<file path="src/rtl/fwu_sb.sv">
`default_nettype none
// ============================================================================
// Module   : fwu_sb
// Summary  : rv32i forwarding and hazard unit with a scoreboard for
//            fixed-latency long operations (mul/div class). It drives the ALU
//            operand bypass selects, the decode stall, the long-op issue
//            handshake and the long-op writeback strobe.
// Options  : FWU_SB_STORE_FWD_EN adds the fwdWriteData store-data forward.
// Revision : 1.0 - initial release
// ============================================================================
module fwu_sb #(
    parameter int  RF_ADDR_WIDTH = 5,
    parameter int  NUM_PENDING   = 4,
    parameter int  MAX_LAT       = 8,
    localparam int LW            = $clog2(MAX_LAT + 1)
) (
    input  logic                     clk,
    input  logic                     rst_n,
    input  logic [RF_ADDR_WIDTH-1:0] idRs1,
    input  logic [RF_ADDR_WIDTH-1:0] idRs2,
    input  logic [RF_ADDR_WIDTH-1:0] idRd,
    input  logic                     idRegWrite,
    input  logic [RF_ADDR_WIDTH-1:0] idexRs1,
    input  logic [RF_ADDR_WIDTH-1:0] idexRs2,
    input  logic [RF_ADDR_WIDTH-1:0] idexRd,
    input  logic                     idexMemRead,
    input  logic [RF_ADDR_WIDTH-1:0] exmemRd,
    input  logic [RF_ADDR_WIDTH-1:0] memwbRd,
    input  logic [RF_ADDR_WIDTH-1:0] exmemRs2,
    input  logic                     exmemRegWrite,
    input  logic                     memwbRegWrite,
    input  logic                     memwbMemToReg,
    input  logic                     exmemMemWrite,
    input  logic                     lopIssue,
    input  logic [RF_ADDR_WIDTH-1:0] lopRd,
    input  logic [LW-1:0]            lopLat,
    output logic                     lopReady,
    output logic [1:0]               fwdA,
    output logic [1:0]               fwdB,
    output logic                     stall,
    output logic                     lopWb,
    output logic [RF_ADDR_WIDTH-1:0] lopWbRd
`ifdef FWU_SB_STORE_FWD_EN
    ,
    output logic                     fwdWriteData
`endif
);

    localparam logic [1:0]    c_SEL_RF    = 2'b00;
    localparam logic [1:0]    c_SEL_MEMWB = 2'b01;
    localparam logic [1:0]    c_SEL_EXMEM = 2'b10;
    localparam logic [1:0]    c_SEL_LOP   = 2'b11;
    localparam logic [LW-1:0] c_CNT_ONE   = LW'(1);
    localparam logic [LW-1:0] c_CNT_TWO   = LW'(2);
    localparam logic [LW-1:0] c_CNT_THREE = LW'(3);
    localparam logic [LW-1:0] c_LAT_MAX   = LW'(MAX_LAT);

    // Scoreboard entries
    logic [NUM_PENDING-1:0]   r_valid;
    logic [RF_ADDR_WIDTH-1:0] r_rd  [NUM_PENDING];
    logic [LW-1:0]            r_cnt [NUM_PENDING];

    // Per-entry status vectors
    logic [NUM_PENDING-1:0]   w_retire;    // writing back this cycle (cnt == 1)
    logic [NUM_PENDING-1:0]   w_live;      // still pending after this cycle (cnt >= 2)
    logic [NUM_PENDING-1:0]   w_avail;     // can accept a new op at the next edge
    logic [NUM_PENDING-1:0]   w_issueWaw;  // pending write to the issuing op's rd
    logic [NUM_PENDING-1:0]   w_portHit;   // would share the writeback cycle with the new op
    logic [NUM_PENDING-1:0]   w_rawHit;    // decode source not yet bypassable
    logic [NUM_PENDING-1:0]   w_idWaw;     // decode destination still pending
    logic [NUM_PENDING-1:0]   w_allocSel;

    logic [LW-1:0]            w_effLat;
    logic [LW:0]              w_newWbCnt;
    logic [RF_ADDR_WIDTH-1:0] w_wbRd;
    logic                     w_doAlloc;
    logic                     w_loadUse;

    // Clamp the requested latency into [2, MAX_LAT]
    always_comb begin
        w_effLat = lopLat;
        if (lopLat < c_CNT_TWO) begin
            w_effLat = c_CNT_TWO;
        end else if (lopLat > c_LAT_MAX) begin
            w_effLat = c_LAT_MAX;
        end
    end

    // An existing entry whose count is one above the new op's latency reaches
    // cnt == 1 on the same cycle the new op would; widened to avoid wrap.
    assign w_newWbCnt = {1'b0, w_effLat} + (LW + 1)'(1);

    generate
        for (genvar i = 0; i < NUM_PENDING; i++) begin : g_entry
            assign w_retire[i]   = r_valid[i] && (r_cnt[i] == c_CNT_ONE);
            assign w_live[i]     = r_valid[i] && (r_cnt[i] >= c_CNT_TWO);
            assign w_avail[i]    = !r_valid[i] || w_retire[i];
            assign w_issueWaw[i] = w_live[i] && (r_rd[i] == lopRd);
            assign w_portHit[i]  = r_valid[i] && ({1'b0, r_cnt[i]} == w_newWbCnt);
            assign w_rawHit[i]   = r_valid[i] && (r_cnt[i] >= c_CNT_THREE) &&
                                   ((r_rd[i] == idRs1) || (r_rd[i] == idRs2));
            assign w_idWaw[i]    = w_live[i] && (r_rd[i] == idRd);
        end
    endgenerate

    // Writeback destination: at most one entry retires, so an OR of masked rd suffices
    always_comb begin
        w_wbRd = '0;
        for (int i = 0; i < NUM_PENDING; i++) begin
            if (w_retire[i]) begin
                w_wbRd = w_wbRd | r_rd[i];
            end
        end
    end

    // Pick the lowest-numbered slot that is free or freeing at the next edge
    always_comb begin
        w_allocSel = '0;
        for (int i = NUM_PENDING - 1; i >= 0; i--) begin
            if (w_avail[i]) begin
                w_allocSel    = '0;
                w_allocSel[i] = 1'b1;
            end
        end
    end

    assign lopReady  = (|w_avail) && !(|w_issueWaw) && !(|w_portHit);
    assign w_doAlloc = lopIssue && lopReady && (lopRd != '0);
    assign lopWb     = |w_retire;
    assign lopWbRd   = w_wbRd;

    assign w_loadUse = idexMemRead && (idexRd != '0) &&
                       ((idexRd == idRs1) || (idexRd == idRs2));

    assign stall = w_loadUse || (|w_rawHit) ||
                   (idRegWrite && (idRd != '0) && (|w_idWaw));

    // Bypass priority: youngest pipeline result first, long-op bus last
    function automatic logic [1:0] selFor(
        input logic [RF_ADDR_WIDTH-1:0] src,
        input logic                     exWr,
        input logic [RF_ADDR_WIDTH-1:0] exRd,
        input logic                     wbWr,
        input logic [RF_ADDR_WIDTH-1:0] wbRd,
        input logic                     lWb,
        input logic [RF_ADDR_WIDTH-1:0] lRd
    );
        logic [1:0] sel;
        sel = c_SEL_RF;
        if (src != '0) begin
            if (exWr && (exRd == src)) begin
                sel = c_SEL_EXMEM;
            end else if (wbWr && (wbRd == src)) begin
                sel = c_SEL_MEMWB;
            end else if (lWb && (lRd == src)) begin
                sel = c_SEL_LOP;
            end
        end
        return sel;
    endfunction

    // Operand selects for the EX-stage sources
    always_comb begin
        fwdA = selFor(idexRs1, exmemRegWrite, exmemRd, memwbRegWrite, memwbRd, lopWb, w_wbRd);
        fwdB = selFor(idexRs2, exmemRegWrite, exmemRd, memwbRegWrite, memwbRd, lopWb, w_wbRd);
    end

`ifdef FWU_SB_STORE_FWD_EN
    assign fwdWriteData = memwbMemToReg && exmemMemWrite &&
                          (memwbRd != '0) && (memwbRd == exmemRs2);
`else
    logic w_unusedStoreFwd;
    assign w_unusedStoreFwd = ^{memwbMemToReg, exmemMemWrite, exmemRs2};
`endif

    // Scoreboard update: allocate, retire or count down each entry
    always_ff @(posedge clk or negedge rst_n) begin
        if (!rst_n) begin
            r_valid <= '0;
            for (int i = 0; i < NUM_PENDING; i++) begin
                r_rd[i]  <= '0;
                r_cnt[i] <= '0;
            end
        end else begin
            for (int i = 0; i < NUM_PENDING; i++) begin
                if (w_doAlloc && w_allocSel[i]) begin
                    r_valid[i] <= 1'b1;
                    r_rd[i]    <= lopRd;
                    r_cnt[i]   <= w_effLat;
                end else if (w_retire[i]) begin
                    r_valid[i] <= 1'b0;
                end else if (r_valid[i]) begin
                    r_cnt[i]   <= r_cnt[i] - c_CNT_ONE;
                end
            end
        end
    end

endmodule
`default_nettype wire

</file>
<file path="config.mk">
export PLATFORM = ihp-sg13g2
export DESIGN_NAME = fwu_sb
export DESIGN_NICKNAME = d
export VERILOG_FILES = /design/src/rtl/fwu_sb.sv
export SDC_FILE = /design/constraint.sdc
export NUM_CORES = 1
export LEC_CHECK = 0
export BUFFER_PORTS_ARGS = -buffer_cell sg13g2_buf_2
export CAP_MARGIN = 30
export CORE_ASPECT_RATIO = 0.8
export CORE_MARGIN = 20
export CORE_UTILIZATION = 60
export CTS_CLUSTER_SIZE = 4
export DETAILED_ROUTE_END_ITERATION = 10
export GPL_TIMING_DRIVEN = 0
export PLACE_DENSITY = 0.89
export SYNTH_ARGS = -nofsm -noshare
export SYNTH_HDL_FRONTEND = slang
export SYNTH_SLANG_ARGS = --single-unit
</file>
<file path="constraint.sdc">
create_clock -name clk -period 2.57 [get_ports clk]
set_input_delay 0.514 -clock clk [delete_from_list [all_inputs] [get_ports clk]]
set_output_delay 0.514 -clock clk [all_outputs]
set_load 0.05 [all_outputs]
</file>
==> results of run 1 <==
[cells by family after synthesis]
family	synth area share (%)
AND/OR/NAND/NOR	26.10
XOR/XNOR	23.52
AO/OA/AOI/OAI	8.980
multiplexers	6.892
buffers and inverters	9.695
flip-flops	24.81
[worst max-delay path by stage]
stage	from	to	slack, ns
detailed placement	lopLat[0]	lopReady	-0.40
global placement	lopLat[0]	lopReady	-0.03
global route	lopLat[0]	lopReady	-0.008
CTS	lopLat[3]	lopReady	0.01
finish	lopRd[3]	lopReady	0.02
floorplan	r_valid[0]	fwdA[0]	0.07
[sequential cells by signal, summed over array words and instances (netlist names)]
signal   cells
r_rd        20
r_cnt       16
r_valid      4
[metrics by stage]
| stage | total power, mW | cell area, um2 |
|---|---|---|
| floorplan | 3.233 | 7898 |
| global placement | 3.666 | 8315 |
| detailed placement | 3.841 | 8526 |
| CTS | 4.163 | 8787 |
| global route | 4.497 | 8921 |
| finish | 4.311 | 8921 |
[metal layers]
layer,up-vias,part of all wire (%),track usage [%]
Metal1,2185,-,-
Metal3,407,42,17.30
Metal4,21,9.7,0.9023
Metal5,-,0.60,0
Metal2,2184,47,28.11
[worst max-delay path, stage by stage]
cell     delay (ns)
buf_1          0.07
buf_2          0.16
xor2_1         0.14
nor4_1         0.07
a22oi_1        0.17
nand4_1        0.20
or3_1          0.20
buf_2          0.10
buf_4          0.09
buf_4          0.10
nor3_2         0.10
buf_8          0.12
[cell usage after synthesis, types with 17 or more instances]
| cell type | n | area [um2] |
|---|---|---|
| xor2_1 | 92 | 1335 |
| buf_1 | 51 | 370.1 |
| dfrbpq_1 | 40 | 1960 |
| xnor2_1 | 36 | 522.5 |
| nor3_1 | 34 | 308.4 |
| nand3_1 | 32 | 290.3 |
| mux2_1 | 30 | 544.3 |
| nand4_1 | 30 | 326.6 |
| nor2_1 | 28 | 203.2 |
| a21oi_1 | 22 | 199.6 |
| o21ai_1 | 18 | 163.3 |
| nor4_1 | 17 | 185.1 |
[area by class of cell]
cell class              instances  area share, %
multi-input cells             437          58.49
flip-flops and latches         40          21.96
repair buffers                 89          9.477
plain buffers                  75          7.688
clock buffers                   9          1.464
inverters                      15         0.9152
[power by group through the flow]
stage	clock, mW	sequential, mW	combinational [mW]
floorplan	0	1.33	1.91
global placement	0	1.33	2.33
detailed placement	0	1.35	2.49
CTS	0.277	1.34	2.55
global route	0.300	1.36	2.84
finish	0.275	1.34	2.70
[timing repair]
| action | 4_1_cts | 5_1_grt |
|---|---|---|
| setup endpoints to repair | 1 | 5 |
| cloned | 0 | 0 |
| resized for setup | 24 | 11 |
| pin swaps | 3 | 10 |
| setup buffers | 5 | 9 |
==> impl_metrics.tcl, run 1 <==
set metrics [dict create \
    status "complete, no violations" \
    hold_path.class "register to register" \
    cts-root-to-sink-buffers 2 \
    holdPathStages 3 \
    yosysWarnings 1 \
    synthFlopType "dfrbpq_1" \
    final_common_cell "xor2_1" \
    worst-r2r-cell-count 15 \
    critPathMaxFanout 8 \
    num-nets-final 730 \
    diodes 0 \
    wl_metal2_mm 9.720 \
    die_height_um 142.6 \
    powerDensity_nw_per_um2 483.2 \
    tightest_slew_ns 0.3453 \
    synth_cells 567 \
    synth.avg_cell_area_um2 13.93 \
    power_switching_mw 1.748 \
    yosysUniqueCellTypes 34 \
    synth_fp_nets 630 \
    post-route-util_pct 71.10 \
    cp.required_ns 2.06 \
    dieWidth_um 168.3 \
    hold_viol_final 0 \
    p_leak_nw 288.8 \
    final_cell_count_no_fill 665 \
    core.rowCount 26 \
    drtAntennaViolNets 0 \
    internal_power_mw 2.563 \
    start_util_pct 62.94 \
    routabilityCongestion 0.5114 \
    drive_gt1_share_pct 16.99 \
    cts_tree "done" \
    ctsHoldBuffers 0 \
    grt_max_degree 9 \
    period_share_pct 99.25 \
    cts_root_buf "buf_4" \
    drtPass1Iterations 5 \
    ff_latch_area_um2 1960 \
    overflow 0 \
    crit_type "input pin to output pin" \
    r2r_slack_ns 0.34 \
    seq_area_frac_synth_pct 24.81 \
    finalSetupViolCount 0 \
    dp_slack_ns -0.3953 \
    wl_mm 20.52 \
    combPwrFrac_pct 62.6 \
    finalWorstSetupSlack_ns 0.01922 \
    n_fill_cell 563 \
    min_from "r_cnt[5]" \
    swShare_pct 40.55 \
    synth-seq-cells 40 \
    slew_viol_final 0 \
    dr.first_iter.drc_count 539 \
    clock_latency_ns 0.23 \
    maxCapViolations 0 \
    metal4_length_mm 1.990 \
    io_buffers 46 \
    setup_tns_ns 0 \
    htreeDepth 3 \
    fin_worst_skew_ns 0.009308 \
    ir_drop_mv 15.68 \
    hpwl_mm 16.30 \
    cts.sinks 40 \
    maxSlewHeadroom_pct 86.23 \
    cts_buffers 9 \
    r2r_end "r_rd[2]" \
    io-pin-count 75 \
    cp-end-kind "output pin" \
    via_per_inst 7.214 \
    post-place-cells 642 \
    core-area_um2 12550 \
    drv_fanout 0 \
    crit_arrival_ns 2.04 \
    hold_end "r_cnt[5]" \
    taps 0 \
    drt-wirelength-per-cell_um 30.86 \
    start_kind "input pin" \
    clock_power_share_pct 6.4 \
    vias 4797 \
    mostFrequentLayoutCells "xor2_1, buf_1, buf_2" \
    max_freq_mhz 392.0 \
    antenna_found_initial 0 \
    multiInputGateArea_um2 5218 \
    seqPwrFrac_pct 31.0 \
    fin_crit_ns 2.551 \
    syn_to_final_growth_pct 12.96 \
    synth_area_um2 7898 \
    die_area_um2 24000 \
    dr_wl_metal3_mm 8.684 \
    grt_pass1_wl_mm 30.59 \
    grt_usage_pct 11.18 \
    r2r-start "r_cnt[5]" \
    holdWs_ns 0.4098 \
    grt_pass1_vias 4510 \
    cts.clk_slew.worst_paths_ns 0.04 \
    drc 0 \
]
Note: power is estimated with default switching activity, not from simulation.
==> run 2: changes to the inputs <==
--- a/config.mk
+++ b/config.mk
@@ -13,7 +13,8 @@
 export CTS_CLUSTER_SIZE = 4
 export DETAILED_ROUTE_END_ITERATION = 10
 export GPL_TIMING_DRIVEN = 0
-export PLACE_DENSITY = 0.89
+export PLACE_DENSITY = 0.83
+export SLEW_MARGIN = 20
 export SYNTH_ARGS = -nofsm -noshare
 export SYNTH_HDL_FRONTEND = slang
 export SYNTH_SLANG_ARGS = --single-unit
==> run 2 against run 1 <==
Compared with the run above: clock skew is 0.00093 ns higher; setup slack gained 0.037 ns; critical path depth rose by 2; register-to-register slack improved by 0.06 ns; final cell count down 0.30%; first-iteration DRC count shrank 27%; flip-flop and latch count unchanged; cell area is 0.24% lower; critical path type unchanged; largest cell class unchanged.
==> impl_metrics.tcl, run 2 (synthesis results as in run 1) <==
set metrics [dict create \
    cts.sinks 40 \
    grt_max_degree 9 \
    setup.worst_path.start "lopLat[3]" \
    regMostFlops "r_rd" \
    slew_viol_final 0 \
    wl_metal2_mm 9.024 \
    num-nets-final 728 \
    core-area_um2 12550 \
    holdWs_ns 0.4008 \
    finalSetupViolCount 0 \
    period_share_pct 97.82 \
    dr.first_iter.drc_count 393 \
    cts.clk_slew.worst_paths_ns 0.05 \
    drive_gt1_share_pct 17.04 \
    syn_to_final_growth_pct 12.68 \
    cts_root_buf "buf_4" \
    taps 0 \
    ctsHoldBuffers 0 \
    n_fill_cell 615 \
    die_height_um 142.6 \
    maxSlewHeadroom_pct 86.80 \
    tightest_slew_ns 0.3309 \
    final_common_cell "xor2_1" \
    cpPeakStageDelay_ns 0.19 \
    vias 4566 \
    ff_latch_area_um2 1960 \
    post-route-cell-area_um2 8900 \
    io_buffers 46 \
    top_regs "r_rd (20), r_cnt (16), r_valid (4)" \
    cts-root-to-sink-buffers 2 \
    antenna_found_initial 0 \
    routabilityCongestion 0.5936 \
    cts_buffers 9 \
    grt_pass1_vias 4350 \
    dr_wl_metal3_mm 8.927 \
    path_delay_family "buffers and inverters" \
    maxCapViolations 0 \
    drtPass1Iterations 5 \
    path_cells "buf_2, buf_2, buf_2, buf_2, buf_4, nor2b_1, a221oi_1, nor4_2, or3_1, buf_2, buf_4, buf_4, nor3_2, buf_8" \
    largest_register_ff_count 20 \
    clock_latency_ns 0.23 \
    mostFrequentLayoutCells "xor2_1, buf_1, buf_2" \
    hold_viol_final 0 \
    grt_usage_pct 10.85 \
    metal4_length_mm 1.248 \
    drv_fanout 0 \
    multiInputGateArea_um2 5215 \
    cp-end-kind "output pin" \
    crit_arrival_ns 2.00 \
    cpMostUsedCell "buf_2" \
    overflow 0 \
    ir_drop_mv 7.328 \
    start_kind "input pin" \
    critPathMaxFanout 8 \
    drtAntennaViolNets 0 \
    setup_tns_ns 0 \
    cp.buffers_inverters 9 \
    fin_worst_skew_ns 0.01024 \
    crit_type "input pin to output pin" \
    htreeDepth 3 \
    powerDensity_nw_per_um2 479.4 \
    cp_slowest_cell "a221oi_1" \
    dp_slack_ns -0.3836 \
    max_freq_mhz 397.8 \
    io-pin-count 75 \
    placed_area_um2 8526 \
    r2r-start "r_cnt[9]" \
    cts_tree "done" \
    finalWorstSetupSlack_ns 0.05591 \
    dieWidth_um 168.3 \
    die_area_um2 24000 \
    fin_crit_ns 2.514 \
    p_leak_nw 281.3 \
    drc 0 \
    start_util_pct 62.94 \
    min_from "r_cnt[5]" \
    rsz0062_at_grt "false" \
    hpwl_mm 15.64 \
    core.rowCount 26 \
    status "complete, no violations" \
    grt_pass1_wl_mm 29.56 \
    hold_path.class "register to register" \
    via_per_inst 6.887 \
    cp.required_ns 2.06 \
    diodes 0 \
    wl_mm 19.30 \
    drt-wirelength-per-cell_um 29.11 \
    report.power.total_mw 4.267 \
]
## run 2: final timing paths
| path | slack [ns] | depth (start not counted) | end |
|---|---|---|---|
| max | 0.06 | 14 | lopReady |
| min | 0.40 | 3 | r_cnt[5] |
| max reg2reg | 0.40 | 13 | r_cnt[2] |
| min reg2reg | 0.40 | 3 | r_cnt[5] |
| max in group asynchronous | 1.43 | 4 | r_cnt[12] |
| min in group asynchronous | 0.65 | 2 | r_rd[3] |
## run 2: cell type report
type,instances,area share (%)
timing repair buffer,87,9.297
inverter,15,0.9174
multi-input combinational,437,58.59
clock buffer,9,1.468
sequential,40,22.02
buffer,75,7.706
## run 2: repair_timing
action	4_1_cts	5_1_grt
pin swaps	5	11
resized for setup	25	8
setup buffers	3	9
setup endpoints to repair	1	5
cloned	0	0
## run 2: through the flow
stage	utilization, %	instances
final	70.92	663
after global routing	70.92	663
after CTS	69.98	654
after detailed placement	67.94	642
after global placement	66.27	613
after floorplan	-	567
## run 2: layer usage
layer | global-route usage (%) | vias up | part of all wire (%)
Metal5 | 0 | - | 0.50
Metal4 | 0.1765 | 12 | 6.5
Metal2 | 26.50 | 2092 | 47
Metal1 | - | 2178 | -
Metal3 | 17.88 | 284 | 46
## run 2: report_power, final
group          total [mW]  internal, mW  switching [mW]
sequential           1.34          1.27          0.0688
clock               0.274         0.128           0.145
combinational        2.66          1.17            1.49
total                4.27          2.56            1.70
## run 2: worst min-delay path: cells and delay by family (launching register included)
family	cells	cell delay, ns
buffers and inverters	1	0.08
AND/OR/NAND/NOR	1	0.08
flip-flops	1	0.18
AO/OA/AOI/OAI	1	0.03
==> run 3: changes to the inputs <==
--- a/config.mk
+++ b/config.mk
@@ -5,15 +5,16 @@
 export SDC_FILE = /design/constraint.sdc
 export NUM_CORES = 1
 export LEC_CHECK = 0
+export ABC_AREA = 1
 export BUFFER_PORTS_ARGS = -buffer_cell sg13g2_buf_2
 export CAP_MARGIN = 30
 export CORE_ASPECT_RATIO = 0.8
 export CORE_MARGIN = 20
-export CORE_UTILIZATION = 60
+export CORE_UTILIZATION = 59
 export CTS_CLUSTER_SIZE = 4
 export DETAILED_ROUTE_END_ITERATION = 10
 export GPL_TIMING_DRIVEN = 0
-export PLACE_DENSITY = 0.83
+export PLACE_DENSITY = 0.82
 export SLEW_MARGIN = 20
 export SYNTH_ARGS = -nofsm -noshare
 export SYNTH_HDL_FRONTEND = slang
==> run 3 against run 2 <==
Compared with the run above: global-route usage fell by 0.58 points; non-clock buffer count fell by 45; final cell count rose by 6.6%; utilization fell by 4.4 points; largest power group unchanged; critical path type is now register to output pin; die area fell by 2.1%; critical endpoint is now fwdB[0]; combinational power fell by 14%; count of clock-buffer cells in the layout did not move; register-to-register slack improved by 0.03 ns; critical path depth fell by 3; synthesized cell count rose by 11%; via count fell by 0.37%.
==> impl_metrics.tcl, run 3 <==
set metrics [dict create \
    cp.required_ns 2.06 \
    yosys-top-cells-area "dfrbpq_1, xnor2_1, nand2_1" \
    synth_area_um2 7544 \
    hold_viol_final 0 \
    die_height_um 141.1 \
    hold_end "r_cnt[7]" \
    drv_fanout 0 \
    diodes 0 \
    io_buffers 49 \
    crit_type "register to output pin" \
    seq_area_frac_synth_pct 25.98 \
    setup_tns_ns 0 \
    drive_gt1_share_pct 13.01 \
    netlist.area_leader.share_pct 25.98 \
    yosysMostFrequentCell "nand2_1" \
    fin_crit_ns 2.452 \
    vias 4549 \
    min_from "r_cnt[7]" \
    final_common_cell "nand2_1" \
    crit_arrival_ns 1.94 \
    holdWs_ns 0.3444 \
    post-route-cell-area_um2 8252 \
    cp-end-kind "output pin" \
    die_area_um2 23490 \
    start_util_pct 60.81 \
    overflow 0 \
    synth_fp_nets 694 \
    p_leak_nw 298.5 \
    period_share_pct 95.43 \
    finalSetupViolCount 0 \
    hold_path.class "register to register" \
    via_per_inst 6.434 \
    top_regs "r_rd (20), r_cnt (16), r_valid (4)" \
    grt_usage_pct 10.27 \
    dr.first_iter.drc_count 457 \
    r2r-start "r_cnt[2]" \
    r2r_end "r_rd[4]" \
    cts_tree "done" \
    core.rowCount 26 \
    status "complete, no violations" \
    holdPathStages 2 \
    drc 0 \
    synth.avg_cell_area_um2 11.96 \
    regMostFlops "r_rd" \
    cp_slowest_cell "nor4_2" \
    htreeDepth 3 \
    synthFlopType "dfrbpq_1" \
    grt_pass1_vias 4417 \
    cts.sinks 40 \
    ys_top_cells_by_count "nand2_1, inv_1, xnor2_1" \
    drt-wirelength-per-cell_um 25.38 \
    clock_latency_ns 0.24 \
    yosysWarnings 1 \
    drtPass1Iterations 5 \
    cpPeakStageDelay_ns 0.32 \
    tightest_slew_ns 0.3714 \
    drtAntennaViolNets 0 \
    start_kind "register" \
    syn_to_final_growth_pct 9.379 \
    path_cells "buf_2, inv_1, nand2_1, nor4_2, a22oi_1, nand2_1, nor2_1, nor4_1, nand4_1, a21oi_1, buf_2" \
    yosysUniqueCellTypes 32 \
    cts-root-to-sink-buffers 2 \
    fin_worst_skew_ns 0.009980 \
    dieWidth_um 166.4 \
    io-pin-count 75 \
    num-nets-final 772 \
    synth-seq-cells 40 \
    slew_viol_final 0 \
    maxSlewHeadroom_pct 85.19 \
    worst-r2r-cell-count 14 \
    grt_max_degree 9 \
    critPathMaxFanout 6 \
    cts.clk_slew.worst_paths_ns 0.04 \
    synth_cells 631 \
    ir_drop_mv 9.379 \
    yosysTopAreaCell "dfrbpq_1" \
    max_freq_mhz 407.8 \
    powerDensity_nw_per_um2 481.1 \
    mostFrequentLayoutCells "nand2_1, inv_1, xnor2_1" \
    core-area_um2 12410 \
    largest_register_ff_count 20 \
    r2r_slack_ns 0.43 \
    cts_root_buf "buf_4" \
    hpwl_mm 14.60 \
    placed_area_um2 8090 \
    routabilityCongestion 0.6045 \
    maxCapViolations 0 \
    cts_buffers 9 \
    antenna_found_initial 0 \
    grt_pass1_wl_mm 27.83 \
    taps 0 \
    wl_mm 17.95 \
]
run 3: cell count changes after synthesis, sizes merged, moves of 16 or more:
cell,previous run,this run
xnor2,36,67
inv,15,84
a22oi,6,28
buf,75,50
nor2,31,47
nor3,36,13
o21ai,18,50
mux2,30,0
xor2,92,32
nand2,12,117
run 3: worst max path at each step:
stage / startpoint / to / slack [ns] / depth (start not counted)
5_1_grt: lopLat[3] / r_rd[4] / -0.0007 / 20
4_1_cts: lopLat[3] / r_rd[4] / 0.07 / 20
2_1_floorplan: r_cnt[5] / fwdB[0] / 0.40 / 10
6_report: r_cnt[13] / fwdB[0] / 0.12 / 11
3_5_place_dp: lopLat[3] / r_rd[3] / -0.18 / 20
3_3_place_gp: lopLat[3] / r_cnt[3] / 0.29 / 15
run 3: cell families after synthesis:
kind of cell / Yosys count / share of synthesized area, %
buffers and inverters: 134 / 12.44
xor gates and xnor gates: 99 / 19.05
and+or+nand+nor: 253 / 28.46
AOI/OAI and AO/OA: 105 / 14.08
DFF: 40 / 25.98
run 3: what timing repair did:
item	in CTS	in global routing
hold buffers	0	0
resized for setup	0	1
setup endpoints to repair	0	6
setup buffers	0	4
run 3: power breakdown:
| part | switching [mW] | internal [mW] | total, mW |
|---|---|---|---|
| sequential | 0.126 | 1.28 | 1.41 |
| combinational | 1.43 | 0.860 | 2.29 |
| clock | 0.147 | 0.128 | 0.276 |
run 3: through the flow:
stage / setup WS (ns) / utilization [%] / power [mW] / std cells
4_1_cts: 0.07278 / 66.26 / 3.911 / 703
6_report: 0.1175 / 66.51 / 3.970 / 707
5_1_grt: -0.0007196 / 66.51 / 4.204 / 707
3_5_place_dp: -0.1814 / 65.21 / 3.628 / 694
3_3_place_gp: 0.2882 / 64.39 / 3.518 / 680
2_1_floorplan: 0.3952 / - / 3.089 / 631
run 3: critical path, delay by kind of cell (launching register included):
family / cells / cell delay [ns]
buf+inv: 3 / 0.33
simple gates: 6 / 0.97
compound gates: 2 / 0.23
flops: 1 / 0.17
run 3: layout make-up:
cell class / count / area (um2)
buffer: 50 / 457.2
clock buffer: 9 / 130.6
fill: 666 / 4155
inverter: 84 / 480.8
multi-input combinational: 457 / 4647
sequential: 40 / 1960
timing repair buffer: 67 / 577.0
run 3: per-layer routing:
metal	track usage, %	routed length [um]
Metal2	24.98	8275
Metal3	16.96	8430
Metal4	0.1780	1157
Metal5	0	82
